`src/rtl/mem_port_arbiter.sv`:
```
// Two-port (CPU / loader) arbiter and three-state sequencer for the shared synchronous memory port.
// Round-robin on ties; LDR_Lock masks the CPU at arbitration time only.
module mem_port_arbiter #(
    parameter int unsigned DataWidth = 16,
    parameter int unsigned AddrWidth = 8
) (
    input  logic                 Clk,
    input  logic                 Reset,
    input  logic                 CPU_Req,
    input  logic                 CPU_We,
    input  logic [AddrWidth-1:0] CPU_Addr,
    input  logic [DataWidth-1:0] CPU_DIn,
    output logic                 CPU_Ack,
    input  logic                 LDR_Req,
    input  logic                 LDR_We,
    input  logic [AddrWidth-1:0] LDR_Addr,
    input  logic [DataWidth-1:0] LDR_DIn,
    output logic                 LDR_Ack,
    input  logic                 LDR_Lock,
    output logic [DataWidth-1:0] RdData,
    output logic [AddrWidth-1:0] MEM_Addr,
    output logic [DataWidth-1:0] MEM_DIn,
    output logic                 MEM_Wr,
    output logic                 MEM_En,
    input  logic [DataWidth-1:0] MEM_DOut,
    output logic                 Busy,
    output logic                 Owner
);

    typedef enum logic [1:0] {
        StIdle   = 2'd0,
        StAccess = 2'd1,
        StDone   = 2'd2
    } state_e;

    state_e               state_q, state_d;
    logic                 owner_q, owner_d;
    logic                 we_q, we_d;
    logic [AddrWidth-1:0] addr_q, addr_d;
    logic [DataWidth-1:0] din_q, din_d;
    logic [DataWidth-1:0] rd_data_q, rd_data_d;

    logic cpu_elig;
    logic ldr_elig;
    logic grant_ldr;

    always_comb begin
        state_d   = state_q;
        owner_d   = owner_q;
        we_d      = we_q;
        addr_d    = addr_q;
        din_d     = din_q;
        rd_data_d = rd_data_q;

        cpu_elig  = CPU_Req & ~LDR_Lock;
        ldr_elig  = LDR_Req;
        // On a tie the port that did not win last time gets the grant.
        grant_ldr = (cpu_elig & ldr_elig) ? ~owner_q : ldr_elig;

        case (state_q)
            StIdle: begin
                if (cpu_elig | ldr_elig) begin
                    state_d = StAccess;
                    owner_d = grant_ldr;
                    we_d    = grant_ldr ? LDR_We   : CPU_We;
                    addr_d  = grant_ldr ? LDR_Addr : CPU_Addr;
                    din_d   = grant_ldr ? LDR_DIn  : CPU_DIn;
                end
            end
            StAccess: state_d = StDone;
            StDone: begin
                state_d = StIdle;
                if (!we_q) begin
                    rd_data_d = MEM_DOut;
                end
            end
            default: state_d = StIdle;
        endcase
    end

    always_ff @(posedge Clk) begin
        if (Reset) begin
            state_q   <= StIdle;
            owner_q   <= 1'b1;
            we_q      <= 1'b0;
            addr_q    <= '0;
            din_q     <= '0;
            rd_data_q <= '0;
        end else begin
            state_q   <= state_d;
            owner_q   <= owner_d;
            we_q      <= we_d;
            addr_q    <= addr_d;
            din_q     <= din_d;
            rd_data_q <= rd_data_d;
        end
    end

    always_comb begin
        MEM_En   = (state_q != StAccess);
        MEM_Wr   = (state_q == StAccess) ? ~we_q : 1'b1;
        MEM_Addr = addr_q;
        MEM_DIn  = din_q;
        Busy     = (state_q != StIdle);
        Owner    = owner_q;
        CPU_Ack  = (state_q == StDone) & ~owner_q;
        LDR_Ack  = (state_q == StDone) & owner_q;
        // Memory data only arrives in the Done cycle, so forward it there to meet the Ack cycle.
        RdData   = ((state_q == StDone) && !we_q) ? MEM_DOut : rd_data_q;
    end

endmodule

```
`config.mk`:
```
export PLATFORM = asap7
export DESIGN_NAME = mem_port_arbiter
export DESIGN_NICKNAME = d
export VERILOG_FILES = /design/src/rtl/mem_port_arbiter.sv
export SDC_FILE = /design/constraint.sdc
export NUM_CORES = 1
export LEC_CHECK = 0
export BUFFER_PORTS_ARGS = -buffer_cell BUFx2_ASAP7_75t_R
export CAP_MARGIN = 0
export CORE_ASPECT_RATIO = 0.5
export CORE_MARGIN = 1
export CORE_UTILIZATION = 25
export CORNER = BC
export DETAILED_ROUTE_END_ITERATION = 16
export GPL_TIMING_DRIVEN = 0
export SLEW_MARGIN = 5
export SYNTH_ARGS = -nofsm -noshare
export SYNTH_HDL_FRONTEND = slang
export SYNTH_SLANG_ARGS = --single-unit
```
`constraint.sdc`:
```
# times in ps, capacitances in fF
create_clock -name Clk -period 350 [get_ports Clk]
set_input_delay 17.5 -clock Clk [delete_from_list [all_inputs] [get_ports Clk]]
set_output_delay 17.5 -clock Clk [all_outputs]
set_load 2 [all_outputs]
```
==> flow_summary_export.csv <==
group,metric,value,unit
synthesis,cells_after_synthesis,263,
sta,achievable-frequency,4.50,GHz
synthesis,ys_warn_count,1,
power,vdd_ir_drop_max,0.00226,V
die,fp-row-count,31,
clocking,clk_root_buffer_cell,"BUFx4_ASAP7_75t_R",
grt,grt_start_max_net_pins,13,
die,design.core.area,141,µm²
critical_path,worstSetupPathType,"reg -> out",
sta,grt_setup_unrepaired,"no",
clocking,hold_buffers,18,
die,initial_utilization,25.3,%
routing,final_routed_wire_length_divided_by_cell_count,1.93,µm
critical_path,timing.critical_path.arrival,205,ps
synthesis,synth_nets,334,
clocking,cts_post_setup_buffers_inserted,0,
grt,grt_pass1_wl,1400,µm
clocking,clock_sink_count,44,
sta,final.setup.tns,0,ps
sta,final_min_period_over_clock_period,63.5,%
routing,drt-total-wl,899,µm
synthesis,ys_types,24,
finish,area_delta_synth_final,34.5,%
clocking,deepest_clock_path_buffer_count,2,
sta,timing.slew.headroom,86.3,%
clocking,tritoncts_clock_tree,"built",
clocking,clkSlewWorstSetupHoldPaths,19,ps
finish,final_layout_size_suffix_gt1_share,55.1,%
critical_path,worst_setup_path_end_kind,"output port",
finish,final_nets,474,
clocking,cts_inserted_buffers,5,
sta,max_slew.worst_pin.slew,44.0,ps
sta,report.final.setup_viol,0,
power,powerDensity,10500,nW/µm²
sta,skew,2.53,ps
die,dieWidth,18.9,µm
clocking,worstSkewPairLatency,42,ps
worst_hold_path,hold-path-cell-count,4,
finish,insertedDiodeCount,0,
finish,final_common_cell,"BUFx2_ASAP7_75t_R",
placement,placed_standard_cell_area,45.9,µm²
routing,drc_violation_count_after_routing,0,
die,pin_count,117,
finish,final_cell_area,48.1,µm²
die,die-height,10.5,µm
synthesis,ys_seq_elements,44,
power,leakagePower,27.3,nW
placement,finalWeightedCongestion,0.533,
critical_path,worstRegToRegCells,6,
placement,place_hpwl,699,µm
clocking,cts-htree-levels,2,
routing,drt_first_iter_violations,66,
critical_path,timing.critical_path.fanout_max,10,
worst_hold_path,worstHoldPathType,"in -> reg",
synthesis,post_synth_instance_area,35.7,µm²
finish,filler_cell_count,687,
grt,globalRoute.totalOverflow,0,
routing,drtPass1Iterations,4,
die,fp.dieArea,198,µm²
routing,drt-vias-per-instance,6.42,
finish,mostFrequentLayoutCells,"142 x BUFx2_ASAP7_75t_R, 44 x DFFHQNx1_ASAP7_75t_R, 29 x INVx1_ASAP7_75t_R",
critical_path,critical_path_start_type,"flop",
synthesis,synthesis.area_per_instance,0.136,µm²
power,design_power_total,506,µW
sta,finalCriticalPeriod,222,ps
grt,grtUsageTotal,5.53,%
sta,report.final.slew_viol_count,0,
clocking,ctsResizeCount,0,
grt,number_of_global_route_vias_before_repair,3050,
job,max-cap-violations,0,
synthesis,seq_area_frac_synth,35.9,%
critical_path,worst_ep_required_time,333,ps
sta,final-hold-violation-count,0,
routing,antenna_violating_nets_post_route,0,
outcome,status,"finished, final reports clean",
routing,num_vias,2987,
placement,io_buffer_count,115,
finish,utilization,34.1,%
==> flip-flops by register name (all words and copies together) (netlist names) <==
name and flops:
rd_data_q 16, MEM_Addr 8, MEM_DIn 16, Owner 1, we_q 1, state_q 2
==> layer usage <==
| layer | vias to the layer above | wire, µm | GRT usage [%] |
|---|---|---|---|
| M7 | - | 0 | 0 |
| M5 | 0 | 75 | 2.82 |
| M2 | 1504 | 328 | 10.4 |
| M4 | 96 | 63 | 2.13 |
| M3 | 165 | 431 | 11.7 |
| M6 | 0 | 0 | 0 |
| M1 | 1222 | - | - |
==> area by class of cell <==
| class | count | area (µm²) | area share, % |
|---|---|---|---|
| plain buffers | 23 | 2.65 | 5.52 |
| clock buffers | 7 | 0.816 | 1.70 |
| inverters | 33 | 1.53 | 3.19 |
| multi-input cells | 163 | 18.7 | 39.0 |
| flip-flops and latches | 44 | 12.8 | 26.7 |
| well taps | 62 | 1.81 | 3.76 |
| repair buffers | 133 | 9.70 | 20.2 |
==> report_power, final <==
group	leakage, nW	total, mW	switching, mW	internal (mW)
Clock	0.652	0.118	0.0612	0.0573
Sequential	7.10	0.222	0.00860	0.213
Combinational	19.6	0.166	0.0751	0.0908
Total	27.3	0.506	0.145	0.361
==> cell families (layout without fill, tap and decap cells) <==
group           after synthesis  after routing  synth area share (%)
buf+inv                      56            196                  11.7
compound gates              110            110                  38.8
simple gates                 53             53                  13.6
flops                        44             44                  35.9
==> cell usage after synthesis (all sizes together) <==
| cell type | count | area share (%) |
|---|---|---|
| NAND2 | 2 | 0.65 |
| NOR2 | 16 | 3.9 |
| DFFHQN | 44 | 36 |
| BUF | 23 | 7.4 |
| AO221 | 25 | 10 |
| AOI21 | 17 | 5.5 |
| AND3 | 6 | 1.8 |
| AND2 | 26 | 6.5 |
| OA211 | 25 | 8.2 |
| OR3 | 3 | 0.73 |
| AOI211 | 16 | 7.8 |
| OA31 | 1 | 0.61 |
| AO21 | 26 | 6.4 |
| INV | 33 | 4.3 |
==> worst max-delay path, stage by stage (launching register included) <==
cell                  delay (ps)
DFFHQNx1_ASAP7_75t_R          52
INVx2_ASAP7_75t_R             11
OR3x1_ASAP7_75t_R             29
BUFx6f_ASAP7_75t_R            21
BUFx6f_ASAP7_75t_R            20
AOI21x1_ASAP7_75t_R           10
BUFx2_ASAP7_75t_R             16
==> through the flow <==
stage / hold WS (ps) / cells / setup slack [ps]
final: 3.03 / 465 / 128
after global routing: 2.50 / 465 / 119
after CTS: 2.14 / 465 / 127
after detailed placement: 34.1 / 440 / 175
after global placement: 34.2 / 440 / 176
after floorplan: 24.7 / 263 / 192
==> final timing paths <==
path | startpoint | end | slack, ps
max | state_q[0]$_SDFFE_PP0P_ | RdData[2] | 128
min reg2reg | rd_data_q[9]$_SDFFE_PP0P_ | rd_data_q[9]$_SDFFE_PP0P_ | 42
min | MEM_DOut[13] | rd_data_q[13]$_SDFFE_PP0P_ | 3
max reg2reg | state_q[0]$_SDFFE_PP0P_ | rd_data_q[15]$_SDFFE_PP0P_ | 183
(Power assumes the default switching activity.)
